File: src/rtl/ppu_pkg.sv
// Shared types for the PPU VRAM/palette arbiter: request record, FSM states, palette decode.
// Pure declarations, no timing or flow control of its own.
package ppu_pkg;

  localparam logic [5:0] PAL_PAGE = 6'h3F;

  typedef struct packed {
    logic        we;
    logic [13:0] addr;
    logic [7:0]  wdata;
  } cpu_req_t;

  typedef enum logic [0:0] {
    ARB_IDLE   = 1'b0,
    ARB_RDWAIT = 1'b1
  } arb_state_e;

  function automatic logic is_pal(input logic [13:0] addr);
    return addr[13:8] == PAL_PAGE;
  endfunction

  // Sprite-palette entry 0 of each group aliases the matching background entry.
  function automatic logic [4:0] pal_index(input logic [13:0] addr);
    logic [4:0] idx;
    idx = addr[4:0];
    if (idx[4] && (idx[1:0] == 2'b00)) begin
      idx[4] = 1'b0;
    end
    return idx;
  endfunction

endpackage

File: src/rtl/ppu_vram_arbiter_if.sv
// CPU request/response, renderer sideband and VRAM/palette memory ports of the arbiter.
// master = arbiter side, slave = CPU/renderer/memory side.
interface ppu_vram_arbiter_if;

  logic        render_active;
  logic        rnd_idle;
  logic [15:0] rnd_vram_addr;
  logic [4:0]  rnd_pal_addr;

  logic        cpu_req;
  logic        cpu_we;
  logic [15:0] cpu_addr;
  logic [7:0]  cpu_wdata;
  logic        cpu_ready;
  logic        cpu_rvalid;
  logic [7:0]  cpu_rdata;

  logic [15:0] vram_addr;
  logic        vram_we;
  logic [7:0]  vram_wdata;
  logic [7:0]  vram_rdata;

  logic [4:0]  pal_addr;
  logic        pal_we;
  logic [7:0]  pal_wdata;
  logic [7:0]  pal_rdata;

  modport master (
    input  render_active, rnd_idle, rnd_vram_addr, rnd_pal_addr,
    input  cpu_req, cpu_we, cpu_addr, cpu_wdata,
    output cpu_ready, cpu_rvalid, cpu_rdata,
    output vram_addr, vram_we, vram_wdata,
    input  vram_rdata,
    output pal_addr, pal_we, pal_wdata,
    input  pal_rdata
  );

  modport slave (
    output render_active, rnd_idle, rnd_vram_addr, rnd_pal_addr,
    output cpu_req, cpu_we, cpu_addr, cpu_wdata,
    input  cpu_ready, cpu_rvalid, cpu_rdata,
    input  vram_addr, vram_we, vram_wdata,
    output vram_rdata,
    input  pal_addr, pal_we, pal_wdata,
    output pal_rdata
  );

endinterface

File: src/rtl/ppu_req_fifo.sv
// In-order CPU request buffer; pushed entry visible at the head the cycle after the push.
// No internal backpressure: caller must not push when full nor pop when empty.
module ppu_req_fifo
  import ppu_pkg::*;
#(
  parameter int FIFO_DEPTH = 4
) (
  input  logic     clk,
  input  logic     reset,
  input  logic     push,
  input  cpu_req_t push_dat,
  input  logic     pop,
  output cpu_req_t head_dat,
  output logic     full,
  output logic     empty
);

  localparam int AW = $clog2(FIFO_DEPTH);
  localparam logic [AW:0] PTR_ONE = (AW+1)'(1);

  cpu_req_t    mem [FIFO_DEPTH];
  logic [AW:0] wr_ptr;
  logic [AW:0] rd_ptr;

  always_ff @(posedge clk or negedge reset) begin
    if (!reset) begin
      wr_ptr <= '0;
      rd_ptr <= '0;
    end else begin
      if (push) wr_ptr <= wr_ptr + PTR_ONE;
      if (pop)  rd_ptr <= rd_ptr + PTR_ONE;
    end
  end

  always_ff @(posedge clk) begin
    if (push) begin
      mem[wr_ptr[AW-1:0]] <= push_dat;
    end
  end

  assign head_dat = mem[rd_ptr[AW-1:0]];
  assign empty    = (wr_ptr == rd_ptr);
  // Extra pointer bit tells full from empty when the indices coincide.
  assign full     = (wr_ptr[AW] != rd_ptr[AW]) && (wr_ptr[AW-1:0] == rd_ptr[AW-1:0]);

endmodule

File: src/rtl/ppu_vram_arbiter.sv
// Queues CPU VRAM/palette accesses and issues them in order when the renderer leaves the memory free.
// Writes issue 1 cycle after acceptance at best; read data returns 2 cycles after issue; cpu_ready = !full.
module ppu_vram_arbiter
  import ppu_pkg::*;
#(
  parameter int FIFO_DEPTH = 4
) (
  input  logic                 clk,
  input  logic                 reset,
  ppu_vram_arbiter_if.master   bus
);

  localparam logic [0:0] IDLE   = ARB_IDLE;
  localparam logic [0:0] RDWAIT = ARB_RDWAIT;

  logic [0:0] state;
  cpu_req_t   push_dat;
  cpu_req_t   head;
  logic       full;
  logic       empty;
  logic       push;
  logic       issue;
  logic       head_pal;
  logic [4:0] head_pidx;
  logic       grant;
  logic       rd_pal;
  logic [4:0] pal_addr_q;
  logic       rvalid_q;
  logic [7:0] rdata_q;
  logic       addr_hi_unused;

  assign addr_hi_unused = ^bus.cpu_addr[15:14];

  assign push     = bus.cpu_req && !full;
  assign push_dat = '{we: bus.cpu_we, addr: bus.cpu_addr[13:0], wdata: bus.cpu_wdata};

  ppu_req_fifo #(.FIFO_DEPTH(FIFO_DEPTH)) u_fifo (
    .clk      (clk),
    .reset    (reset),
    .push     (push),
    .push_dat (push_dat),
    .pop      (issue),
    .head_dat (head),
    .full     (full),
    .empty    (empty)
  );

  assign head_pal  = is_pal(head.addr);
  assign head_pidx = pal_index(head.addr);

  // Palette is only free outside rendering; VRAM also frees up in renderer idle gaps.
  assign grant = head_pal ? !bus.render_active : (!bus.render_active || bus.rnd_idle);
  assign issue = (state == IDLE) && !empty && grant;

  always_ff @(posedge clk or negedge reset) begin
    if (!reset) begin
      state      <= IDLE;
      rd_pal     <= 1'b0;
      rvalid_q   <= 1'b0;
      rdata_q    <= 8'h00;
      pal_addr_q <= 5'h00;
    end else begin
      rvalid_q <= (state == RDWAIT);
      case (state)
        IDLE: begin
          if (issue && !head.we) begin
            state  <= RDWAIT;
            rd_pal <= head_pal;
          end
        end
        RDWAIT: begin
          rdata_q <= rd_pal ? bus.pal_rdata : bus.vram_rdata;
          state   <= IDLE;
        end
        default: state <= IDLE;
      endcase
      if (issue && head_pal) begin
        pal_addr_q <= head_pidx;
      end
    end
  end

  assign bus.cpu_ready  = !full;
  assign bus.cpu_rvalid = rvalid_q;
  assign bus.cpu_rdata  = rdata_q;

  assign bus.vram_addr  = (issue && !head_pal) ? {2'b00, head.addr} : bus.rnd_vram_addr;
  assign bus.vram_we    = issue && !head_pal && head.we;
  assign bus.vram_wdata = head.wdata;

  assign bus.pal_addr   = (issue && head_pal) ? head_pidx
                        : (bus.render_active ? bus.rnd_pal_addr : pal_addr_q);
  assign bus.pal_we     = issue && head_pal && head.we;
  assign bus.pal_wdata  = head.wdata;

endmodule

File: src/flat_wrapper.sv
// flat-port wrapper written by rule: the top's interface ports become plain ports
module ppu_vram_arbiter_flat import ppu_pkg::*;
#(
  parameter int FIFO_DEPTH = 4
)
  (clk, reset, bus_render_active, bus_rnd_idle, bus_rnd_vram_addr, bus_rnd_pal_addr, bus_cpu_req, bus_cpu_we, bus_cpu_addr, bus_cpu_wdata, bus_cpu_ready, bus_cpu_rvalid, bus_cpu_rdata, bus_vram_addr, bus_vram_we, bus_vram_wdata, bus_vram_rdata, bus_pal_addr, bus_pal_we, bus_pal_wdata, bus_pal_rdata);
  ppu_vram_arbiter_if bus_i ();
  input  logic clk;
  input  logic reset;
  input wire logic [$bits(bus_i.render_active)-1:0] bus_render_active;
  input wire logic [$bits(bus_i.rnd_idle)-1:0] bus_rnd_idle;
  input wire logic [$bits(bus_i.rnd_vram_addr)-1:0] bus_rnd_vram_addr;
  input wire logic [$bits(bus_i.rnd_pal_addr)-1:0] bus_rnd_pal_addr;
  input wire logic [$bits(bus_i.cpu_req)-1:0] bus_cpu_req;
  input wire logic [$bits(bus_i.cpu_we)-1:0] bus_cpu_we;
  input wire logic [$bits(bus_i.cpu_addr)-1:0] bus_cpu_addr;
  input wire logic [$bits(bus_i.cpu_wdata)-1:0] bus_cpu_wdata;
  output wire logic [$bits(bus_i.cpu_ready)-1:0] bus_cpu_ready;
  output wire logic [$bits(bus_i.cpu_rvalid)-1:0] bus_cpu_rvalid;
  output wire logic [$bits(bus_i.cpu_rdata)-1:0] bus_cpu_rdata;
  output wire logic [$bits(bus_i.vram_addr)-1:0] bus_vram_addr;
  output wire logic [$bits(bus_i.vram_we)-1:0] bus_vram_we;
  output wire logic [$bits(bus_i.vram_wdata)-1:0] bus_vram_wdata;
  input wire logic [$bits(bus_i.vram_rdata)-1:0] bus_vram_rdata;
  output wire logic [$bits(bus_i.pal_addr)-1:0] bus_pal_addr;
  output wire logic [$bits(bus_i.pal_we)-1:0] bus_pal_we;
  output wire logic [$bits(bus_i.pal_wdata)-1:0] bus_pal_wdata;
  input wire logic [$bits(bus_i.pal_rdata)-1:0] bus_pal_rdata;
  assign bus_i.render_active = bus_render_active;
  assign bus_i.rnd_idle = bus_rnd_idle;
  assign bus_i.rnd_vram_addr = bus_rnd_vram_addr;
  assign bus_i.rnd_pal_addr = bus_rnd_pal_addr;
  assign bus_i.cpu_req = bus_cpu_req;
  assign bus_i.cpu_we = bus_cpu_we;
  assign bus_i.cpu_addr = bus_cpu_addr;
  assign bus_i.cpu_wdata = bus_cpu_wdata;
  assign bus_cpu_ready = bus_i.cpu_ready;
  assign bus_cpu_rvalid = bus_i.cpu_rvalid;
  assign bus_cpu_rdata = bus_i.cpu_rdata;
  assign bus_vram_addr = bus_i.vram_addr;
  assign bus_vram_we = bus_i.vram_we;
  assign bus_vram_wdata = bus_i.vram_wdata;
  assign bus_i.vram_rdata = bus_vram_rdata;
  assign bus_pal_addr = bus_i.pal_addr;
  assign bus_pal_we = bus_i.pal_we;
  assign bus_pal_wdata = bus_i.pal_wdata;
  assign bus_i.pal_rdata = bus_pal_rdata;
  ppu_vram_arbiter #(.FIFO_DEPTH(FIFO_DEPTH)) u_core (.clk(clk), .reset(reset), .bus(bus_i));
endmodule
File: config.mk
export PLATFORM = asap7
export DESIGN_NAME = ppu_vram_arbiter_flat
export DESIGN_NICKNAME = d
export VERILOG_FILES = /design/src/rtl/ppu_pkg.sv /design/src/rtl/ppu_vram_arbiter_if.sv /design/src/rtl/ppu_req_fifo.sv /design/src/rtl/ppu_vram_arbiter.sv /design/src/flat_wrapper.sv
export SDC_FILE = /design/constraint.sdc
export NUM_CORES = 1
export LEC_CHECK = 0
export BUFFER_PORTS_ARGS = -buffer_cell BUFx2_ASAP7_75t_R
export CORE_UTILIZATION = 57
export CORNER = TC
export CTS_BUF_LIST = BUFx8_ASAP7_75t_R BUFx16f_ASAP7_75t_R
export CTS_CLUSTER_DIAMETER = 50
export DETAILED_ROUTE_END_ITERATION = 10
export HOLD_SLACK_MARGIN = 8.0
export PLACE_DENSITY = 0.82
export SYNTH_ARGS = -nofsm -noshare
export SYNTH_HDL_FRONTEND = slang
export SYNTH_HIERARCHICAL = 1
export SYNTH_MINIMUM_KEEP_SIZE = 0
export SYNTH_SLANG_ARGS = --single-unit
File: constraint.sdc
# times in ps, capacitances in fF
create_clock -name clk -period 430 [get_ports clk]
set_clock_uncertainty 5 [all_clocks]
set_input_delay 43 -clock clk [delete_from_list [all_inputs] [get_ports clk]]
set_output_delay 43 -clock clk [all_outputs]
set_load 10 [all_outputs]
==> run_results.csv, run 1 <==
group,metric,value,unit
run_status,status,"complete, but fails checks",
run_status,violations,"setup timing",
pwr,intPower,1.62,mW
detailed_routing,m3_length,985,um
pwr,powerDensity,25700,nW/um2
pwr,switching_share,42.6,%
sta,min_period,476,ps
sta,setup_viol,23,
sta,holdWs,11.0,ps
grt,grt_pass1_wl,3150,um
layout,layout.nets,948,
placed_design,dpl_worst_slack,13.2,ps
clocking,clock_path_buffers,2,
critical_path,path_cells,"BUFx6f -> BUFx12f -> NAND2x1 -> OA211x2 -> AO21x1 -> AND4x2 -> NAND2x2 -> OR4x1 -> AO21x2 -> BUFx6f",
clocking,clock-sinks,114,
critical_path,cp_data_arrival_time,429,ps
pwr,p_comb_share,59.8,%
layout,area_growth,28.0,%
layout,utilization,74.1,%
yosys,synth_seq_area_share,40.9,%
grt,gr-total-overflow,0,
yosys,synth_cell_types,33,
clocking,cts.clk_slew.worst_paths,11,ps
yosys,synth_top_area_share,31.2,%
grt,grt_start_max_net_pins,74,
sta,worst-slew-pin-transition,190,ps
clocking,clock_latency,77,ps
sta,fmax,2100,MHz
layout,finalNonFillerCells,983,
die,dieHeight,14.3,um
yosys,syn_inst,695,
detailed_routing,wl_m2,711,um
detailed_routing,wl_per_cell,2.05,um
detailed_routing,drt-total-wl,2020,um
placed_design,hpwlAfterDp,1180,um
clocking,cts-root-buf,"BUFx8",
critical_path,reg2regPathDepth,12,
job,maxCapViolations,0,
yosys,ys_ff_latch,114,
yosys,synthTopCellsByArea,"DFFHQNx1 (31%), AO21x1 (9.8%), DFFASRHQNx1 (9.7%), OA21x2 (9.0%), NAND2x1 (5.0%)",
yosys,syn-mean-instance-area,0.124,um2
detailed_routing,vias,6984,
critical_path,cp-end-kind,"primary output",
detailed_routing,firstDrtPassIters,3,
sta,drv_slew,0,
critical_path,critPathMaxFanout,6,
die,dieArea,204,um2
detailed_routing,drtAntennaViolNets,0,
pwr,clock_power_share,15.9,%
placed_design,io_buffers,113,
layout,diodes,0,
pwr,seqPwrFrac,24.3,%
die,ioPinCount,116,
grt,grt_pass1_vias,6378,
die,row_count,45,
pwr,leakage,94.9,nW
sta,max_slew_margin,40.5,%
critical_path,start_kind,"flip-flop",
yosys,yosysWarningCount,34,
critical_path,path_class,"reg -> out",
critical_path,cp.required,382,ps
grt,grt.total_usage,11.9,%
worst_hold_path,min_path_type,"in -> reg",
worst_hold_path,whs_path_depth,3,
layout,drive_above_1_share,44.7,%
die,coreArea,148,um2
critical_path,slowest_delay,64,ps
die,initial_core_util,57.9,%
clocking,htreeDepth,4,
pwr,power.net_switching,1.20,mW
placed_design,gp_congestion,0.546,
pwr,vdd_drop_max,0.00621,V
die,die_w,14.3,um
clocking,cts_buffers,17,
clocking,cts_tree,"built",
sta,fin_crit_sh,111,%
sta,setup_ws,-46.5,ps
detailed_routing,drtIter0Drc,152,
detailed_routing,wl_m4,251,um
placed_design,placed_cells,876,
sta,hold_viol,0,
yosys,synth_area,85.9,um2
critical_path,cp_common_cell,"BUFx6f",
yosys,yosysTopAreaCell,"DFFHQNx1",
critical_path,crit_path_top_delay_cell,"DFFASRHQNx1",
detailed_routing,route.detailed.drc,0,
detailed_routing,via_per_inst,7.10,
sta,rsz0062_at_grt,"true",
==> through the flow <==
step,total power [mW],cell area (um2),TNS [ps]
after floorplan,2.03,86.8,0
after global placement,2.19,94.2,0
after detailed placement,2.20,94.2,0
after CTS,2.78,109,-612
after global routing,2.90,110,-981
final,2.83,110,-696
==> logic make-up (layout without fill, tap and decap cells) <==
| logic type | count (synthesis) | in the layout | synth area share (%) |
|---|---|---|---|
| AO/OA/AOI/OAI | 216 | 216 | 24.8 |
| XOR/XNOR | 7 | 7 | 1.31 |
| buffers and inverters | 155 | 331 | 11.2 |
| flip-flops | 114 | 114 | 40.9 |
| other | 2 | 22 | 0.102 |
| AND/OR/NAND/NOR | 201 | 203 | 21.7 |
==> routing by layer <==
layer  global-route usage, %  up-vias  share of wire, %
M1                         -     2678                 -
M2                      26.8     3647                35
M3                      23.4      571                49
M4                      4.02       88                12
M5                      3.63        0               3.5
M6                         0        0                 0
M7                         0        -                 0
==> path summary, 6_finish.rpt <==
path,slack (ps),start,endpoint
min in group asynchronous,22,reset,u_core/bus.cpu_rdata[0]$_DFFE_PN0P_
max,-46,u_core/u_fifo/rd_ptr[1]$_DFFE_PN0P_,bus_pal_addr[4]
max reg2reg,46,u_core/u_fifo/rd_ptr[1]$_DFFE_PN0P_,u_core/pal_addr_q[3]$_DFFE_PN0P_
min reg2reg,62,u_core/u_fifo/mem[3][13]$_DFFE_PP_,u_core/u_fifo/mem[3][13]$_DFFE_PP_
min,11,bus_cpu_addr[8],u_core/u_fifo/mem[0][16]$_DFFE_PP_
max in group asynchronous,366,reset,u_core/u_fifo/wr_ptr[0]$_DFFE_PN0P_
==> Yosys cell counts, drive strengths merged <==
master     number
AOI211          1
TIEHI           2
DFFASRHQN      22
XOR2            1
AND2           24
OR4            24
INV            93
NAND2          50
OA22            3
DFFHQN         92
OR3            25
AOI21           4
NOR2           33
XNOR2           6
AND3           16
AND5            1
AND4           24
AO21          107
OA21           76
BUF            62
OA211          25
OR2             4
==> layout by cell type (no fill, tap or decap), types with 2 or more instances in the layout <==
| cell | count |
|---|---|
| OR4x1 | 24 |
| AND2x2 | 19 |
| AND3x1 | 15 |
| OA22x2 | 3 |
| BUFx3 | 26 |
| TIEHIx1 | 22 |
| DFFHQNx1 | 92 |
| AOI21x1 | 4 |
| INVx3 | 2 |
| BUFx2 | 147 |
| BUFx4f | 6 |
| XNOR2x2 | 6 |
| AND5x2 | 2 |
| OA21x2 | 76 |
| INVx2 | 8 |
| AO21x2 | 11 |
| DFFASRHQNx1 | 22 |
| BUFx16f | 16 |
| OR2x4 | 3 |
| OA211x2 | 25 |
| NOR2x1 | 33 |
| INVx1 | 92 |
| NAND2x2 | 6 |
| BUFx8 | 6 |
| AO21x1 | 96 |
| NAND2x1 | 45 |
| AND4x1 | 23 |
| OR3x1 | 25 |
| AND2x4 | 5 |
| BUFx6f | 23 |
| BUFx12f | 5 |
==> worst max-delay path, delay by kind of cell (launching register included) <==
family | cells | cell delay (ps)
simple gates | 4 | 133
compound gates | 3 | 81
buf+inv | 3 | 71
flops | 1 | 64
==> registers in the layout, indices dropped and copies added, names as in the netlist <==
signal / cells
u_core/rd_pal: 1
u_core/state: 1
u_core/u_fifo/rd_ptr: 3
u_core/bus.cpu_rdata: 8
u_core/u_fifo/mem: 92
u_core/bus.cpu_rvalid: 1
u_core/pal_addr_q: 5
u_core/u_fifo/wr_ptr: 3
==> power groups by stage <==
stage	Sequential (mW)	Combinational, mW	Clock, mW
after global placement	0.690	1.50	0
after global routing	0.696	1.74	0.462
final	0.689	1.69	0.449
after floorplan	0.681	1.35	0
after CTS	0.686	1.64	0.450
after detailed placement	0.693	1.51	0
==> final cells by class <==
type | instances | area (um2)
Tie cell | 22 | 0.962
Timing Repair Buffer | 207 | 18.4
Inverter | 93 | 4.14
Fill cell | 655 | 38.3
Multi-Input combinational cell | 426 | 42.0
Sequential cell | 114 | 35.2
Clock inverter | 9 | 0.496
Clock buffer | 22 | 6.18
Tap cell | 90 | 2.62
==> timing repair <==
item | in CTS | in global routing
setup buffers | 8 | 7
pin swaps | 10 | 8
gates cloned | 5 | 2
hold buffers | 51 | 4
gates resized for setup | 80 | 11
endpoints found under the hold margin | 78 | 14
setup endpoints to repair | 23 | 23
(Power assumes the default switching activity.)
==> run 2, diff against run 1 <==
CORE_UTILIZATION = 50   (was 57)
PLACE_DENSITY = 0.74   (was 0.82)
==> run_results.csv, run 2 (same netlist as run 1, synthesis figures left out) <==
group,metric,value,unit
run_status,status,"complete, but fails checks",
run_status,violations,"setup timing",
layout,drive_above_1_share,43.0,%
placed_design,io_buffers,113,
die,ioPinCount,116,
grt,gr-total-overflow,0,
layout,layout_commonest_cell,"BUFx2",
critical_path,cp_num_buf_inv,3,
placed_design,placed_cells,882,
clocking,cts_buffers,17,
detailed_routing,via_per_inst,6.99,
detailed_routing,drt-total-wl,1960,um
detailed_routing,route.detailed.drc,0,
detailed_routing,vias,6832,
placed_design,dpl_worst_slack,20.8,ps
critical_path,critPathMaxFanout,8,
layout,area_growth,25.6,%
placed_design,hpwlAfterDp,1220,um
pwr,vdd_drop_max,0.00583,V
critical_path,path_cells,"BUFx3 -> BUFx6f -> NAND2x1 -> OA211x2 -> AO21x1 -> AND2x2 -> AND5x2 -> OA211x2 -> AO21x2 -> BUFx6f",
sta,min_period,467,ps
sta,hold_viol,0,
die,coreArea,169,um2
sta,max_slew_margin,19.4,%
sta,setup_viol,23,
placed_design,gp_congestion,0.562,
sta,fin_crit_sh,109,%
clocking,cts.clk_slew.worst_paths,11,ps
layout,layout_common_cells,"BUFx2 (148), INVx1 (98), AO21x1 (96), DFFHQNx1 (92), OA21x2 (76)",
layout,largest_register_ffs,92,
die,die_w,15.1,um
job,maxCapViolations,0,
die,dieArea,228,um2
detailed_routing,drtAntennaViolNets,0,
clocking,cts_tree,"built",
pwr,leakage,91.2,nW
critical_path,cpLargestDelayFamily,"compound AO/OA/AOI/OAI gates",
grt,grt.total_usage,10.4,%
critical_path,crit_path_top_delay_cell,"DFFASRHQNx1",
critical_path,cp-end-kind,"primary output",
layout,layout.nets,939,
grt,grt_pass1_vias,6399,
clocking,clock_latency,82,ps
sta,rsz0062_at_grt,"true",
layout,diodes,0,
sta,fmax,2140,MHz
clocking,clock_path_buffers,2,
pwr,powerDensity,25500,nW/um2
layout,utilization,63.7,%
critical_path,cp.required,382,ps
layout,finalNonFillerCells,977,
clocking,htreeDepth,4,
critical_path,start_kind,"flip-flop",
die,row_count,48,
critical_path,path_class,"reg -> out",
clocking,cts-root-buf,"BUFx8",
detailed_routing,firstDrtPassIters,5,
sta,worst-slew-pin-transition,258,ps
die,initial_core_util,50.7,%
detailed_routing,drtIter0Drc,162,
critical_path,cp_data_arrival_time,419,ps
die,dieHeight,15.1,um
grt,grt_pass1_wl,3050,um
pwr,power.total,2.75,mW
detailed_routing,wl_per_cell,2.00,um
critical_path,slowest_delay,58,ps
grt,grt_start_max_net_pins,74,
clocking,clock-sinks,114,
worst_hold_path,min_path_type,"in -> reg",
sta,setup_ws,-37.2,ps
sta,drv_slew,0,
[run 2: where the power goes]
| group | switching (mW) | internal (mW) |
|---|---|---|
| clock | 0.139 | 0.280 |
| sequential | 0.0849 | 0.600 |
| combinational | 0.951 | 0.696 |
| total | 1.17 | 1.58 |
[run 2: worst paths after layout]
kind,slack (ps),cells past startpoint,from,end
min in group asynchronous,18,4,reset,u_core/bus.cpu_rdata[1]$_DFFE_PN0P_
worst max-delay path,-37,10,u_core/u_fifo/rd_ptr[1]$_DFFE_PN0P_,bus_pal_addr[4]
worst max register to register,59,10,u_core/u_fifo/rd_ptr[1]$_DFFE_PN0P_,u_core/u_fifo/mem[2][21]$_DFFE_PP_
worst min register to register,63,2,u_core/u_fifo/mem[2][6]$_DFFE_PP_,u_core/u_fifo/mem[2][6]$_DFFE_PP_
worst min-delay path,13,3,bus_cpu_addr[13],u_core/u_fifo/mem[0][21]$_DFFE_PP_
max in group asynchronous,365,4,reset,u_core/rd_pal$_DFFE_PN0P_
[run 2: cell type report]
class | count | area [um2]
fillers | 880 | 61.5
flip-flops and latches | 114 | 35.2
multi-input cells | 424 | 41.3
clock inverters | 9 | 0.408
repair buffers | 200 | 17.4
clock buffers | 19 | 5.66
tie cells | 22 | 0.962
inverters | 93 | 4.13
well taps | 96 | 2.80
[run 2: timing repair]
action                     CTS  global route
hold endpoints to repair    83            22
resized for setup           65            14
setup buffers                5             1
pin swaps                    9             4
cloned                       3             0
setup endpoints to repair   23            23
hold buffers                51             7
[run 2: through the flow]
stage / hold WS [ps] / area (um2) / TNS, ps
after detailed placement: 56.6 / 94.4 / 0
after global routing: 10.6 / 108 / -839
after CTS: 8.07 / 107 / -609
after global placement: 55.6 / 94.4 / 0
final: 13.3 / 108 / -603
after floorplan: 16.8 / 86.8 / 0
[run 2: routing by layer]
metal / wire length (um) / vias up / GRT usage (%)
M1: - / 2652 / -
M2: 711 / 3644 / 22.6
M3: 977 / 461 / 21.8
M4: 214 / 75 / 3.53
M5: 52 / 0 / 2.61
M6: 0 / 0 / 0
M7: 0 / - / 0
[run 2: worst register-to-register path, delay by kind of cell, from the launching register on]
family	cells	stage delay, ps
XOR/XNOR	1	31
AO/OA/AOI/OAI	1	31
AND/OR/NAND/NOR	4	126
flip-flops	1	59
buffers and inverters	4	110
==> run 3, diff against run 2 <==
RECOVER_POWER = 50   (was unset)
SYNTH_HIERARCHICAL = unset   (was 1)
SYNTH_MINIMUM_KEEP_SIZE = unset   (was 0)
==> run_results.csv, run 3 <==
group,metric,value,unit
placed_design,gp_congestion,0.556,
layout,largest_register_ffs,92,
yosys,syn_inst,634,
detailed_routing,route.detailed.drc,0,
sta,min_period,461,ps
yosys,yosysWarningCount,1,
yosys,synth_ff_type,"DFFHQNx1",
grt,grt_start_max_net_pins,47,
clocking,clock-sinks,114,
critical_path,cp-end-kind,"primary output",
placed_design,postPlaceCellArea,92.2,um2
yosys,synth_seq_area_share,42.2,%
placed_design,io_buffers,113,
sta,worst-slew-pin-transition,224,ps
layout,layout_common_cells,"BUFx2 (155), AO21x1 (132), NOR2x1 (96), DFFHQNx1 (92), INVx1 (47)",
grt,grt_pass1_vias,5920,
layout,fillers,813,
detailed_routing,firstDrtPassIters,3,
yosys,synthTopCellsByArea,"DFFHQNx1 (32%), AO21x1 (14%), NOR2x1 (10%), DFFASRHQNx1 (10%), AND2x2 (4.6%)",
yosys,synth_compound_gate_area_share,26.0,%
yosys,post-synth-top-count-cell,"AO21x1",
clocking,clock_path_buffers,2,
clocking,clock_latency,78,ps
yosys,ys_ff_latch,114,
run_status,violations,"setup timing",
grt,gr-total-overflow,0,
die,coreArea,163,um2
yosys,yosysTopAreaCell,"DFFHQNx1",
detailed_routing,wl_per_cell,1.80,um
yosys,synth_adder_area_share,0,%
yosys,synth_top_area_share,32.2,%
sta,fin_crit_sh,107,%
sta,drv_slew,0,
layout,area_growth,28.4,%
die,dieArea,222,um2
clocking,cts_tree,"built",
worst_hold_path,whs_path_depth,5,
worst_hold_path,min_path_type,"in -> reg",
run_status,status,"complete, but fails checks",
yosys,synth_area,83.4,um2
detailed_routing,drtAntennaViolNets,0,
layout,diodes,0,
detailed_routing,drtIter0Drc,81,
critical_path,cp.required,382,ps
yosys,syn-mean-instance-area,0.131,um2
yosys,synth_xor_area_share,1.75,%
die,ioPinCount,116,
clocking,htreeDepth,4,
yosys,ys_async_sr_fraction,19.3,%
critical_path,path_class,"reg -> out",
die,dieHeight,14.9,um
die,row_count,47,
sta,timing.setup.tns,-369,ps
yosys,synth_comb_area_leader,"compound AO/OA/AOI/OAI gates",
layout,drive_above_1_share,42.9,%
die,die_w,14.9,um
sta,fmax,2170,MHz
yosys,synthTopCellsByCount,"AO21x1 (132), NOR2x1 (98), DFFHQNx1 (92), INVx1 (45), AND2x2 (44)",
placed_design,hpwlAfterDp,1130,um
grt,grt.total_usage,9.40,%
yosys,synth-simple-area-share,21.6,%
detailed_routing,wl_m2,636,um
detailed_routing,vias,6051,
sta,max_slew_margin,30.0,%
job,maxCapViolations,0,
detailed_routing,wl_m4,155,um
sta,setup_viol,23,
sta,hold_viol,0,
sta,rsz0062_at_grt,"true",
critical_path,critPathMaxFanout,8,
sta,setup_ws,-30.6,ps
die,initial_core_util,51.1,%
critical_path,start_kind,"flip-flop",
detailed_routing,via_per_inst,6.53,
yosys,synth_cell_types,35,
clocking,cts-root-buf,"BUFx8",
layout,layout.nets,886,
clocking,cts.clk_slew.worst_paths,11,ps
layout,utilization,65.6,%
clocking,cts_buffers,17,
critical_path,cp_data_arrival_time,413,ps
detailed_routing,m3_length,816,um
critical_path,reg2regPathDepth,8,
detailed_routing,drt-total-wl,1670,um
layout,finalInstanceArea,107,um2
grt,grt_pass1_wl,2740,um
layout,layout_commonest_cell,"BUFx2",
==> run 3: cell types whose count changed in the layout (fill, tap and decap cells not counted), sizes merged, moves of 6 or more <==
cell | previous run | this run
AND4 | 24 | 1
AND2 | 24 | 44
NOR2 | 33 | 100
OR4 | 24 | 1
OAI21 | 0 | 12
AO211 | 0 | 12
OA21 | 76 | 12
OR3 | 25 | 1
AND3 | 16 | 10
INV | 102 | 57
AOI21 | 4 | 11
OR2 | 4 | 15
AO21 | 107 | 132
NAND2 | 50 | 25
==> run 3: cells by family after synthesis <==
logic type / count (synthesis)
AND/OR/NAND/NOR: 200
XOR/XNOR: 9
flip-flops: 114
other: 1
buffers and inverters: 104
AO/OA/AOI/OAI: 206
==> run 3: worst paths after layout <==
check,from,endpoint,slack (ps)
worst min register to register,u_core.pal_addr_q[1]$_DFFE_PN0P_,u_core.pal_addr_q[1]$_DFFE_PN0P_,52
worst max register to register,u_core.u_fifo.rd_ptr[1]$_DFFE_PN0P_,u_core.u_fifo.mem[0][20]$_DFFE_PP_,20
worst max-delay path,u_core.u_fifo.rd_ptr[1]$_DFFE_PN0P_,bus_pal_addr[4],-31
min in group asynchronous,reset,u_core.pal_addr_q[4]$_DFFE_PN0P_,24
max in group asynchronous,reset,u_core.bus.cpu_rdata[0]$_DFFE_PN0P_,363
worst min-delay path,bus_cpu_wdata[1],u_core.u_fifo.mem[0][1]$_DFFE_PP_,15
==> run 3: layout make-up <==
class	count	area [um2]	area share (%)
clock inverter	9	0.627	0.586
inverter	48	2.17	2.03
tap	94	2.74	2.56
clock buffer	23	6.50	6.07
multi-input combinational	416	41.6	38.9
timing repair buffer	200	17.2	16.1
sequential	114	35.2	32.9
tie	22	0.962	0.899
==> run 3: metal layers <==
metal,part of all wire [%],GRT usage [%]
M2,38,20.4
M6,0,0
M3,49,18.9
M5,3.8,3.51
M7,0,0
M4,9.3,3.07
==> run 3: critical path: stages (launching register included) <==
cell         delay [ps]
DFFASRHQNx1          76
BUFx6f               32
AND2x4               20
AO211x2              24
AO22x2               34
OR5x2                65
OA211x2              43
NOR2x1               14
BUFx6f               24
==> run 3: timing repair <==
item / in CTS / in global routing
hold endpoints to repair: 123 / 0
cloned: 2 / 0
pin swaps: 11 / 9
resized for setup: 82 / 1
endpoints found under the setup margin: 23 / 23
setup buffers: 6 / 2
hold buffers: 62 / 0
==> run 3: stage by stage <==
| step | hold WS [ps] | instances | setup WS, ps |
|---|---|---|---|
| 6_report | 15.0 | 926 | -30.6 |
| 5_1_grt | 13.2 | 926 | -41.7 |
| 4_1_cts | 12.3 | 924 | -30.9 |
| 3_5_place_dp | 52.5 | 823 | 12.7 |
| 3_3_place_gp | 52.2 | 823 | 12.9 |
| 2_1_floorplan | 16.8 | 655 | 39.1 |
Power of run 3 is left out: the tool's default activity adds up to more than one toggle a clock period on the data nets, which glitch-free logic cannot reach.
